===== src/rtl/dcache_array_swp.sv =====
// dcache_array_swp: dual-read, granule-masked cache state array
// with a self-timed clear sweep used after reset and on request.
module dcache_array_swp #(
  parameter int s_index = 3,
  parameter int width   = 24,
  parameter int gran    = 8
) (
  input  logic                    clk,
  input  logic                    rst,
  input  logic                    clear,
  output logic                    busy,
  input  logic                    read0,
  input  logic [s_index-1:0]      rindex0,
  output logic [width-1:0]        dataout0,
  input  logic                    read1,
  input  logic [s_index-1:0]      rindex1,
  output logic [width-1:0]        dataout1,
  input  logic                    load,
  input  logic [s_index-1:0]      windex,
  input  logic [width/gran-1:0]   wmask,
  input  logic [width-1:0]        datain
);

  localparam int num_sets = 2**s_index;
  localparam int nmask    = width / gran;
  localparam logic [s_index-1:0] LAST = '1;

  typedef enum logic {IDLE, SWEEP} state_t;

  state_t                r_state;
  state_t                w_next;
  logic [s_index-1:0]    r_ptr;
  logic [width-1:0]      r_data [num_sets];
  logic [width-1:0]      w_fwd0;
  logic [width-1:0]      w_fwd1;
  logic                  w_idle;

  assign w_idle = (r_state == IDLE);

  // State and sweep pointer; reset restarts the sweep from set 0
  always_ff @(posedge clk or posedge rst) begin
    if (rst) begin
      r_state <= SWEEP;
      r_ptr   <= '0;
    end else begin
      r_state <= w_next;
      if (r_state == SWEEP)
        r_ptr <= (r_ptr == LAST) ? '0 : r_ptr + 1'b1;
    end
  end

  // Next state: clear starts a sweep, sweep ends after the last set
  always_comb begin
    w_next = r_state;
    unique case (r_state)
      IDLE:  if (clear) w_next = SWEEP;
      SWEEP: if (r_ptr == LAST) w_next = IDLE;
      default: w_next = SWEEP;
    endcase
  end

  // Busy is a pure decode of the registered state
  always_comb begin
    busy = (r_state == SWEEP);
  end

  // Storage: sweep zeroes one set per cycle, otherwise masked write
  always_ff @(posedge clk) begin
    if (r_state == SWEEP) begin
      r_data[r_ptr] <= '0;
    end else if (load) begin
      for (int g = 0; g < nmask; g++)
        if (wmask[g])
          r_data[windex][g*gran +: gran] <= datain[g*gran +: gran];
    end
  end

  // Per-granule forwarding of a same-cycle write onto both read ports
  always_comb begin
    w_fwd0 = r_data[rindex0];
    w_fwd1 = r_data[rindex1];
    for (int g = 0; g < nmask; g++) begin
      if (load && wmask[g] && (windex == rindex0))
        w_fwd0[g*gran +: gran] = datain[g*gran +: gran];
      if (load && wmask[g] && (windex == rindex1))
        w_fwd1[g*gran +: gran] = datain[g*gran +: gran];
    end
  end

  // Registered read ports; hold when not reading or while sweeping
  always_ff @(posedge clk or posedge rst) begin
    if (rst) begin
      dataout0 <= '0;
      dataout1 <= '0;
    end else begin
      if (w_idle && read0) dataout0 <= w_fwd0;
      if (w_idle && read1) dataout1 <= w_fwd1;
    end
  end

endmodule


===== config.mk =====
export PLATFORM = ihp-sg13g2
export DESIGN_NAME = dcache_array_swp
export DESIGN_NICKNAME = d
export VERILOG_FILES = /design/src/rtl/dcache_array_swp.sv
export SDC_FILE = /design/constraint.sdc
export NUM_CORES = 1
export LEC_CHECK = 0
export BUFFER_PORTS_ARGS = -buffer_cell sg13g2_buf_2
export CAP_MARGIN = 20
export CORE_MARGIN = 20
export CORE_UTILIZATION = 60
export CTS_BUF_LIST = sg13g2_buf_16
export DETAILED_ROUTE_END_ITERATION = 10
export PLACE_DENSITY = 0.86
export SKIP_CTS_REPAIR_TIMING = 1
export SYNTH_ARGS = -nofsm -noshare
export SYNTH_HDL_FRONTEND = slang
export SYNTH_SLANG_ARGS = --single-unit

===== constraint.sdc =====
create_clock -name clk -period 3.1 [get_ports clk]
set_input_delay 0.465 -clock clk [delete_from_list [all_inputs] [get_ports clk]]
set_output_delay 0.465 -clock clk [all_outputs]
set_load 0.02 [all_outputs]

==> summary.txt, run 1 <==
Outcome
  – Result of the run: complete, no violations

Yosys
  – Most frequently used cell type in the post-synthesis netlist: dfrbpq_1
  – Post-synth top area cell: dfrbpq_1
  – Count of cell types in the netlist: 31
  – Dominant register cell in the synthesized netlist: dfrbpq_1
  – Number of warnings printed during yosys synthesis: 1
  – Most frequent cells after synthesis: dfrbpq_1, mux2_1, mux4_1
  – Total standard cell area after synthesis: 0.0244 sq mm
  – Avg Inst Size Synth: 22.1 sq um
  – Leading cell types by total area after synthesis: dfrbpq_1, mux2_1, mux4_1
  – Sequential element share of the synthesized area: 49.1%
  – Post-synthesis sequential element count: 244
  – Post-Syn Instances: 1,104
  – Portion of synthesized cell area occupied by the leading cell type: 49.1%

Floorplan
  – Horizontal die dimension: 241 microns
  – Well Taps: 0
  – DIE AREA: 0.0583 sq mm
  – Initial Utilization: 61.6%
  – # rows: 52
  – Placeable Area: 0.0395 sq mm
  – I/O pin count: 91
  – Height of the die: 241 microns

Placement
  – HPWL after detailed placement: 36,800 microns
  – Instance area after placement: 0.0262 sq mm
  – Routability Congestion: 0.518
  – Setup WS pre-CTS: 0.839 ns
  – Buffers on Ports: 90
  – Post-Place Cells: 1,370

Clock tree
  – Number of clock sinks: 244
  – Clock transition at the register clock pins on the worst setup and hold paths after CTS: 0.02 ns
  – H-Tree Depth: 3
  – Library cell used as clock root buffer: buf_16
  – TritonCTS buffer count: 40
  – Clock latency of the later-clocked register in the worst-skew pair: 0.26 ns
  – Longest Clk Path Bufs: 3
  – TritonCTS clock tree: built

Power
  – Worst supply voltage drop on vdd: 0.00808 V
  – Power dissipated by switching net loads: 3.02 mW
  – Switching portion of total power: 24.1%
  – Sequential Power Share: 51.9%
  – Total power: 12.5 mW
  – PwrDens: 446 mW/mm^2
  – Portion of total power attributed to combinational logic: 25.0%
  – P_leak: 918 nW
  – Cell internal power dissipation: 9.52 mW
  – Part of the power in the clock network: 23.0%

STA
  – Count of pins over their slew limit: 0
  – Portion of the clock cycle consumed by the worst path in the final layout: 71.6%
  – Final worst path period need: 2.22 ns
  – Highest attainable clock frequency: 450 MHz
  – Slew headroom: 71.4%
  – Number of max-fanout violations in the final report: 0
  – Endpoints failing setup: 0
  – Number of hold-slack violations in the final timing report: 0
  – Setup TNS after final layout: 0 ns
  – Hold Slack: 0.316 ns
  – Final critical-path setup slack: 0.880 ns
  – Setup skew after layout: 0.00696 ns
  – RSZ-0062 raised after global routing: false
  – Transition time at the pin with the least slew margin: 0.716 ns

Setup path
  – Highest fanout seen on the critical path: 8
  – Element type at the critical path start: flip-flop
  – Data arrival at the endpoint of the critical path: 2.35 ns
  – Crit path to: r_data[1][21]$_DFFE_PP_
  – Path depth of the worst reg2reg path: 8
  – CP Launch Point: busy$_DFF_PP1_
  – Worst Path Required: 3.23 ns
  – Startpoint of the most critical register-to-register path: busy$_DFF_PP1_
  – Crit Path Class: reg2reg
  – Capture point of the worst reg-to-reg path: r_data[1][21]$_DFFE_PP_
  – R2R setup slack: 0.88 ns
  – Worst Setup End Kind: flip-flop

Run
  – Maximum capacitance violations: 0

Finish
  – Proportion of layout cells with a drive suffix above 1: 9.63%
  – Filler Cells Inserted: 1,608
  – Final standard cell utilization of the core: 71.1%
  – Number of antenna repair diodes: 0
  – Layout Cells excl Fill: 1,412
  – Post-route cell area: 0.0281 sq mm
  – Net count of the finished layout: 1,454
  – Syn-to-layout area delta: 15.5%

Global route
  – Antenna violations before repair: 0
  – Vias in the first global route: 9,836
  – Overall global routing resource usage: 11.3%
  – Maximum number of pins on one net before global-route repair: 9
  – Leftover overflow at the end of global routing: 0
  – Wire length of the first global-routing pass: 76,100 microns

Drt
  – Vias per cell: 6.96
  – Number of design rule violations left after detail routing: 0
  – Drt initial violations: 760
  – Number of antenna-violating nets in the routed design: 0
  – Detail-routed net length per standard cell: 35.9 microns
  – First-pass detailed-route iteration total: 4
  – Total via count after detailed routing: 9,827
  – Total wire length after detailed routing: 50,700 microns

Hold path
  – Min-Delay Path Class: reg2reg
[final cells by class]
class                      instances  area (sq um)  share of cell area, %
clock buffer                      41          1860                   6.61
clock inverter                     1          10.9                 0.0387
inverter                           8          43.5                  0.155
multi-input combinational        726         11200                   40.0
sequential                       244         12000                   42.5
tie                              192          1390                   4.96
timing repair buffer             200          1610                   5.74
[kinds of logic (layout without fill, tap and decap cells)]
group | after synthesis | in the layout | synth area share [%]
other | 1 | 192 | 0.0298
muxes | 305 | 305 | 30.6
buffers and inverters | 133 | 250 | 4.72
AOI/OAI and AO/OA | 122 | 122 | 4.67
xor gates and xnor gates | 3 | 3 | 0.179
DFF | 244 | 244 | 49.1
and+or+nand+nor | 296 | 296 | 10.7
[cells in the final DEF, fill, tap and decap left out, types with 19 or more instances in the layout]
master and n:
buf_2 90, a21oi_1 57, nand2_1 89, and2_1 29, mux4_1 96, nor2b_1 19
dfrbpq_1 244, nand4_1 36, buf_1 110, buf_16 41, mux2_1 209, nand3_1 43
o21ai_1 57, nand2b_1 33, tiehi 192
[worst min-delay path by stage]
stage | from | endpoint | cells past startpoint
finish | dataout1[3]$_DFFE_PP0P_ | dataout1[3]$_DFFE_PP0P_ | 2
global route | dataout1[7]$_DFFE_PP0P_ | dataout1[7]$_DFFE_PP0P_ | 2
CTS | dataout1[16]$_DFFE_PP0P_ | dataout1[16]$_DFFE_PP0P_ | 2
floorplan | r_data[1][0]$_DFFE_PP_ | r_data[1][0]$_DFFE_PP_ | 1
detailed placement | dataout0[19]$_DFFE_PP0P_ | dataout0[19]$_DFFE_PP0P_ | 2
global placement | dataout0[18]$_DFFE_PP0P_ | dataout0[18]$_DFFE_PP0P_ | 2
[routing by layer]
layer	share of wire [%]	GRT usage, %	wire (microns)
Metal2	50	28.9	25600
Metal3	43	17.2	21800
Metal4	6.3	0.443	3190
Metal5	0.27	0	135
[sequential cells by signal, summed over array words and instances (netlist names)]
name      flops
busy          1
dataout0     24
dataout1     24
r_data      192
r_ptr         3
[power by group through the flow]
stage	Combinational [mW]	Sequential [mW]	Clock, mW
after global placement	3.01	6.49	0
after floorplan	2.29	6.44	0
after global routing	3.33	6.61	3.00
final	3.14	6.51	2.89
after detailed placement	3.08	6.54	0
after CTS	3.12	6.51	2.89
[critical path, stage by stage, from the launching register on]
cell	delay, ns
dfrbpq_1	0.25
buf_1	0.17
nand2_2	0.11
nor2_2	0.14
buf_1	0.15
buf_1	0.25
a21oi_1	0.18
nor2_1	0.56
mux2_1	0.28
Note: power is estimated with default switching activity, not from simulation.
==> run 2, diff against run 1 <==
- clock period: 3.1 -> 2.3 ns (I/O delays scaled with it)
==> run 2 against run 1 <==
  * Register-to-register slack lost 0.38 ns
  * Fmax grew 23%
  * Sequential power is 35% higher
  * Critical path depth fell by 2
  * Cell area grew 0.40%
  * Clock skew shrank 0.0018 ns
  * Die area unchanged
  * Utilization rose by 0.28 points
  * Clock-buffer cell count is the same
==> summary.txt, run 2 (synthesized netlist as in run 1, its figures left out) <==
Clock tree
  – Clock transition at the register clock pins on the worst setup and hold paths after CTS: 0.02 ns (about the same)
  – TritonCTS buffer count: 40 (unchanged)
  – Library cell used as clock root buffer: buf_16 (unchanged)
  – Longest Clk Path Bufs: 3 (unchanged)
  – Number of clock sinks: 244 (unchanged)
  – TritonCTS clock tree: built (unchanged)
  – H-Tree Depth: 3 (unchanged)
  – Clock latency of the later-clocked register in the worst-skew pair: 0.25 ns (was 0.26 ns)

Global route
  – Leftover overflow at the end of global routing: 0 (unchanged)
  – Antenna violations before repair: 0 (unchanged)
  – Metal2 usage: 29.3% (was 28.9%)
  – Metal3 track demand over resource: 16.9% (was 17.2%)
  – Grt Metal4 use: 0.578% (was 0.443%)
  – Maximum number of pins on one net before global-route repair: 9 (unchanged)
  – Vias in the first global route: 9,935 (was 9,836)
  – Busiest layer in global routing: Metal2 (unchanged)
  – Overall global routing resource usage: 11.3% (about the same)
  – Wire length of the first global-routing pass: 76,100 microns (about the same)

STA
  – Final worst path period need: 1.80 ns (was 2.22 ns)
  – Final critical-path setup slack: 0.496 ns (was 0.880 ns)
  – Transition time at the pin with the least slew margin: 0.702 ns (was 0.716 ns)
  – Count of pins over their slew limit: 0 (unchanged)
  – Number of hold-slack violations in the final timing report: 0 (unchanged)
  – Hold Slack: 0.310 ns (was 0.316 ns)
  – Number of max-fanout violations in the final report: 0 (unchanged)
  – Setup TNS after final layout: 0 ns (unchanged)
  – Endpoints failing setup: 0 (unchanged)
  – Setup skew after layout: 0.00520 ns (was 0.00696 ns)
  – Portion of the clock cycle consumed by the worst path in the final layout: 78.4% (was 71.6%)
  – Highest attainable clock frequency: 554 MHz (was 450 MHz)
  – Slew headroom: 72.0% (was 71.4%)
  – RSZ-0062 raised after global routing: false (unchanged)

Setup path
  – Highest fanout seen on the critical path: 8 (unchanged)
  – R2R setup slack: 0.50 ns (was 0.88 ns)
  – CP max-delay cell: nor2_1 (unchanged)
  – Dominant delay contributor by cell family on the critical path: simple AND/OR/NAND/NOR gates (unchanged)
  – Buffers & Inverters on Critical Path: 2 (was 3)
  – Element type at the critical path start: flip-flop (unchanged)
  – Worst Path Required: 2.43 ns (was 3.23 ns)
  – Data arrival at the endpoint of the critical path: 1.93 ns (was 2.35 ns)
  – Capture point of the worst reg-to-reg path: dataout0[17]$_DFFE_PP0P_ (was r_data[1][21]$_DFFE_PP_)
  – Biggest cell delay along the critical path: 0.37 ns (was 0.56 ns)
  – Path depth of the worst reg2reg path: 6 (was 8)
  – Critical-path cell list: buf_1 > nand2_1 > buf_1 > nor2_1 > nand4_1 > nand3_1 (was buf_1 > nand2_2 > nor2_2 > buf_1 > buf_1 > a21oi_1 > nor2_1 > mux2_1)
  – Most frequent cell on the critical path: buf_1 (unchanged)
  – Worst Setup End Kind: flip-flop (unchanged)
  – Crit Path Class: reg2reg (unchanged)
  – Startpoint of the most critical register-to-register path: busy$_DFF_PP1_ (unchanged)

Placement
  – Setup WS pre-CTS: 0.415 ns (was 0.839 ns)
  – HPWL after detailed placement: 37,000 microns (was 36,800 microns)
  – Buffers on Ports: 90 (unchanged)
  – Instance area after placement: 0.0264 sq mm (was 0.0262 sq mm)
  – Routability Congestion: 0.514 (was 0.518)
  – Post-Place Cells: 1,382 (was 1,370)

Finish
  – Proportion of layout cells with a drive suffix above 1: 10.3% (was 9.63%)
  – Net count of the finished layout: 1,466 (was 1,454)
  – Most frequent cells in the layout: dfrbpq_1, mux2_1, tiehi (unchanged)
  – Total area of multi-input combinational cells: 0.0112 sq mm (unchanged)
  – Max FFs per register: 192 (unchanged)
  – Syn-to-layout area delta: 15.9% (was 15.5%)
  – Leading cell type in the layout, fill and taps excluded: dfrbpq_1 (unchanged)
  – Biggest register: r_data (unchanged)
  – Registers with the highest flip-flop counts: r_data (192), dataout0 (24), dataout1 (24) (unchanged)
  – Sequential standard cell area: 0.0120 sq mm (unchanged)
  – Filler Cells Inserted: 1,554 (was 1,608)
  – Layout Cells excl Fill: 1,424 (was 1,412)
  – Number of antenna repair diodes: 0 (unchanged)
  – Post-route cell area: 0.0282 sq mm (was 0.0281 sq mm)

Drt
  – Number of antenna-violating nets in the routed design: 0 (unchanged)
  – Detail-routed net length per standard cell: 35.7 microns (was 35.9 microns)
  – Number of design rule violations left after detail routing: 0 (unchanged)
  – Total via count after detailed routing: 9,927 (was 9,827)
  – First-pass detailed-route iteration total: 4 (unchanged)
  – Drt initial violations: 786 (was 760)
  – Total wire length after detailed routing: 50,800 microns (was 50,700 microns)
  – Vias per cell: 6.97 (was 6.96)

Outcome
  – Result of the run: complete, no violations (unchanged)

Floorplan
  – DIE AREA: 0.0583 sq mm (unchanged)
  – Well Taps: 0 (unchanged)
  – I/O pin count: 91 (unchanged)
  – Height of the die: 241 microns (unchanged)
  – Initial Utilization: 61.6% (unchanged)
  – Placeable Area: 0.0395 sq mm (unchanged)
  – Horizontal die dimension: 241 microns (unchanged)
  – # rows: 52 (unchanged)

Run
  – Maximum capacitance violations: 0 (unchanged)

Power
  – Worst supply voltage drop on vdd: 0.0112 V (was 0.00808 V)
  – P_leak: 922 nW (was 918 nW)
  – PwrDens: 599 mW/mm^2 (was 446 mW/mm^2)

Hold path
  – Min-Delay Path Class: reg2reg (unchanged)
  – Sink of the worst hold path: dataout1[19]$_DFFE_PP0P_ (was dataout1[3]$_DFFE_PP0P_)
  – Worst Hold Depth: 2 (unchanged)
  – Start point of the worst hold path: dataout1[19]$_DFFE_PP0P_ (was dataout1[3]$_DFFE_PP0P_)
run 2: power by group:
part           total (mW)  internal (mW)  switching [mW]
Clock                3.88           2.60            1.28
Combinational        4.23           2.24            1.98
Sequential           8.80           7.99           0.809
run 2: worst max-delay path by stage:
stage / startpoint / endpoint / depth (start not counted) / slack [ns]
2_1_floorplan: rindex0[0] / dataout0[2]$_DFFE_PP0P_ / 7 / 0.83
3_3_place_gp: wmask[0] / r_data[6][5]$_DFFE_PP_ / 8 / 0.47
3_5_place_dp: wmask[0] / dataout1[6]$_DFFE_PP0P_ / 8 / 0.42
4_1_cts: busy$_DFF_PP1_ / dataout0[17]$_DFFE_PP0P_ / 6 / 0.57
5_1_grt: busy$_DFF_PP1_ / dataout0[4]$_DFFE_PP0P_ / 7 / 0.42
6_report: busy$_DFF_PP1_ / dataout0[17]$_DFFE_PP0P_ / 6 / 0.50
run 2: layer usage:
metal   wire, microns  part of all wire [%]
Metal5             52                  0.10
Metal2          26000                    51
Metal4           3500                   6.9
Metal3          21200                    42
run 2: tightest hold or removal path: stages (launching register included):
cell and delay, ns:
dfrbpq_1 0.17, nand2_1 0.04, nand3_1 0.06
run 2: per-stage QoR:
stage / total power [mW] / util (%)
finish: 16.9 / 71.4
CTS: 16.9 / 71.4
global route: 17.5 / 71.4
floorplan: 11.8 / -
global placement: 12.8 / 66.7
detailed placement: 13.0 / 66.7
run 2: final cells by class:
class	count	share of cell area, %
flip-flops and latches	244	42.3
multi-input cells	726	39.8
clock buffers	41	6.59
repair buffers	212	6.12
tie cells	192	4.94
inverters	8	0.154
clock inverters	1	0.0386
==> run 3, diff against run 2 <==
- clock period: 2.3 -> 1.7 ns (I/O delays scaled with it)
==> run 3 against run 2 <==
  * Worst hold slack worse by 0.098 ns
  * Critical path type unchanged
  * Register-to-register slack worse by 0.40 ns
  * Non-clock buffer count is 49 higher
  * Sequential cell count stayed put
  * Die area stayed put
==> summary.txt, run 3 (synthesized netlist as in run 1, its figures left out) <==
Outcome
  – Result of the run: complete, no violations (unchanged)

Drt
  – First-pass detailed-route iteration total: 5 (was 4)
  – Drt initial violations: 749 (was 786)
  – Detail-routed net length per standard cell: 36.3 microns (was 35.7 microns)
  – Total wire length after detailed routing: 53,500 microns (was 50,800 microns)
  – Number of design rule violations left after detail routing: 0 (unchanged)
  – Total via count after detailed routing: 10.2k (was 9,927)
  – Number of antenna-violating nets in the routed design: 0 (unchanged)
  – Vias per cell: 6.90 (was 6.97)

Clock tree
  – TritonCTS buffer count: 40 (unchanged)
  – Clock transition at the register clock pins on the worst setup and hold paths after CTS: 0.02 ns (about the same)
  – Library cell used as clock root buffer: buf_16 (unchanged)
  – Clock latency of the later-clocked register in the worst-skew pair: 0.26 ns (was 0.25 ns)
  – TritonCTS clock tree: built (unchanged)
  – Longest Clk Path Bufs: 3 (unchanged)
  – H-Tree Depth: 3 (unchanged)
  – Number of clock sinks: 244 (unchanged)

Placement
  – Buffers on Ports: 90 (unchanged)
  – Instance area after placement: 0.0271 sq mm (was 0.0264 sq mm)
  – Post-Place Cells: 1,428 (was 1,382)
  – Routability Congestion: 0.514 (about the same)
  – HPWL after detailed placement: 38,700 microns (was 37,000 microns)

Floorplan
  – Well Taps: 0 (unchanged)
  – DIE AREA: 0.0583 sq mm (unchanged)
  – Initial Utilization: 61.6% (unchanged)
  – I/O pin count: 91 (unchanged)
  – Height of the die: 241 microns (unchanged)
  – Horizontal die dimension: 241 microns (unchanged)
  – Placeable Area: 0.0395 sq mm (unchanged)
  – # rows: 52 (unchanged)

Global route
  – Busiest layer in global routing: Metal2 (unchanged)
  – Wire length of the first global-routing pass: 80,100 microns (was 76,100 microns)
  – Antenna violations before repair: 0 (unchanged)
  – Grt Metal4 use: 0.750% (was 0.578%)
  – Vias in the first global route: 10.3k (was 9,935)
  – Metal2 usage: 31.3% (was 29.3%)
  – Leftover overflow at the end of global routing: 0 (unchanged)
  – Metal3 track demand over resource: 17.6% (was 16.9%)
  – Maximum number of pins on one net before global-route repair: 9 (unchanged)
  – Overall global routing resource usage: 12.0% (was 11.3%)

Setup path
  – Element type at the critical path start: flip-flop (unchanged)
  – Worst Setup End Kind: flip-flop (unchanged)
  – Buffers & Inverters on Critical Path: 2 (unchanged)
  – Dominant delay contributor by cell family on the critical path: compound AO/OA/AOI/OAI gates (was simple AND/OR/NAND/NOR gates)
  – Data arrival at the endpoint of the critical path: 1.73 ns (was 1.93 ns)
  – Worst Path Required: 1.82 ns (was 2.43 ns)
  – Biggest cell delay along the critical path: 0.27 ns (was 0.37 ns)
  – Highest fanout seen on the critical path: 8 (unchanged)
  – Crit Path Class: reg2reg (unchanged)
  – CP max-delay cell: dfrbpq_1 (was nor2_1)
  – Critical-path cell list: nand2_2 > o21ai_1 > buf_1 > a21o_1 > nand4_1 > buf_1 > o21ai_1 > nand3_1 (was buf_1 > nand2_1 > buf_1 > nor2_1 > nand4_1 > nand3_1)

STA
  – Slew headroom: 78.5% (was 72.0%)
  – Number of hold-slack violations in the final timing report: 0 (unchanged)
  – Transition time at the pin with the least slew margin: 0.539 ns (was 0.702 ns)
  – Number of max-fanout violations in the final report: 0 (unchanged)
  – Portion of the clock cycle consumed by the worst path in the final layout: 94.4% (was 78.4%)
  – Count of pins over their slew limit: 0 (unchanged)
  – Hold Slack: 0.212 ns (was 0.310 ns)
  – Setup skew after layout: 0.00573 ns (was 0.00520 ns)
  – Highest attainable clock frequency: 623 MHz (was 554 MHz)
  – Endpoints failing setup: 0 (unchanged)
  – Final worst path period need: 1.61 ns (was 1.80 ns)

Finish
  – Most frequent cells in the layout: dfrbpq_1, mux2_1, tiehi (unchanged)
  – Layout Cells excl Fill: 1,473 (was 1,424)
  – Biggest register: r_data (unchanged)
  – Registers with the highest flip-flop counts: r_data (192), dataout0 (24), dataout1 (24) (unchanged)
  – Net count of the finished layout: 1,515 (was 1,466)
  – Proportion of layout cells with a drive suffix above 1: 13.6% (was 10.3%)
  – Max FFs per register: 192 (unchanged)
  – Final standard cell utilization of the core: 73.5% (was 71.4%)
  – Number of antenna repair diodes: 0 (unchanged)
  – Leading cell type in the layout, fill and taps excluded: dfrbpq_1 (unchanged)
  – Syn-to-layout area delta: 19.3% (was 15.9%)
  – Post-route cell area: 0.0290 sq mm (was 0.0282 sq mm)

Power
  – P_leak: 886 nW (was 922 nW)
  – Worst supply voltage drop on vdd: 0.00976 V (was 0.0112 V)
  – PwrDens: 802 mW/mm^2 (was 599 mW/mm^2)

Run
  – Maximum capacitance violations: 0 (unchanged)

Hold path
  – Min-Delay Path Class: in2reg (was reg2reg)
## run 3: cell types whose count changed in the layout (fill, tap and decap cells not counted)
cell | previous run | this run
buf_4 | 1 | 14
buf_2 | 100 | 120
buf_8 | 0 | 20
buf_1 | 111 | 107
## run 3: layout make-up
class / count / area (sq um)
Clock inverter: 1 / 10.9
Sequential cell: 244 / 12000
Multi-Input combinational cell: 726 / 11200
Inverter: 8 / 43.5
Fill cell: 1511 / 10500
Timing Repair Buffer: 261 / 2540
Clock buffer: 41 / 1860
Tie cell: 192 / 1390
## run 3: metal layers
metal,routed length (microns),up-vias,part of all wire [%]
Metal5,27,-,0.050
Metal4,3280,4,6.1
Metal3,22400,460,42
Metal2,27900,4820,52
Metal1,-,4877,-
## run 3: worst paths after layout
kind	start	end	slack [ns]	cells after the start
max	busy$_DFF_PP1_	dataout0[21]$_DFFE_PP0P_	0.09	8
min	clear	busy$_DFF_PP1_	0.21	3
max reg2reg	busy$_DFF_PP1_	dataout0[21]$_DFFE_PP0P_	0.09	8
min reg2reg	r_ptr[2]$_DFFE_PP0P_	r_ptr[2]$_DFFE_PP0P_	0.29	1
max in group asynchronous	rst	dataout0[10]$_DFFE_PP0P_	0.85	4
min in group asynchronous	rst	r_ptr[2]$_DFFE_PP0P_	0.44	2
## run 3: per-stage QoR
stage	power [mW]	setup TNS, ns	setup slack, ns
after global routing	24.1	-0.0347	-0.0197
after CTS	23.2	0	0.0274
after detailed placement	17.9	0	0.00116
final	23.3	0	0.0946
after floorplan	15.9	0	0.318
after global placement	17.7	0	0.128
## run 3: worst register-to-register path: cells and delay by family (launching register included)
family / cells / stage delay [ns]
buffers and inverters: 2 / 0.34
AO/OA/AOI/OAI: 3 / 0.50
flip-flops: 1 / 0.27
AND/OR/NAND/NOR: 3 / 0.35
## run 3: power by group
part,internal (mW),switching [mW]
logic,3.32,2.77
registers,10.8,1.14
clock network,3.52,1.74
total,17.6,5.65
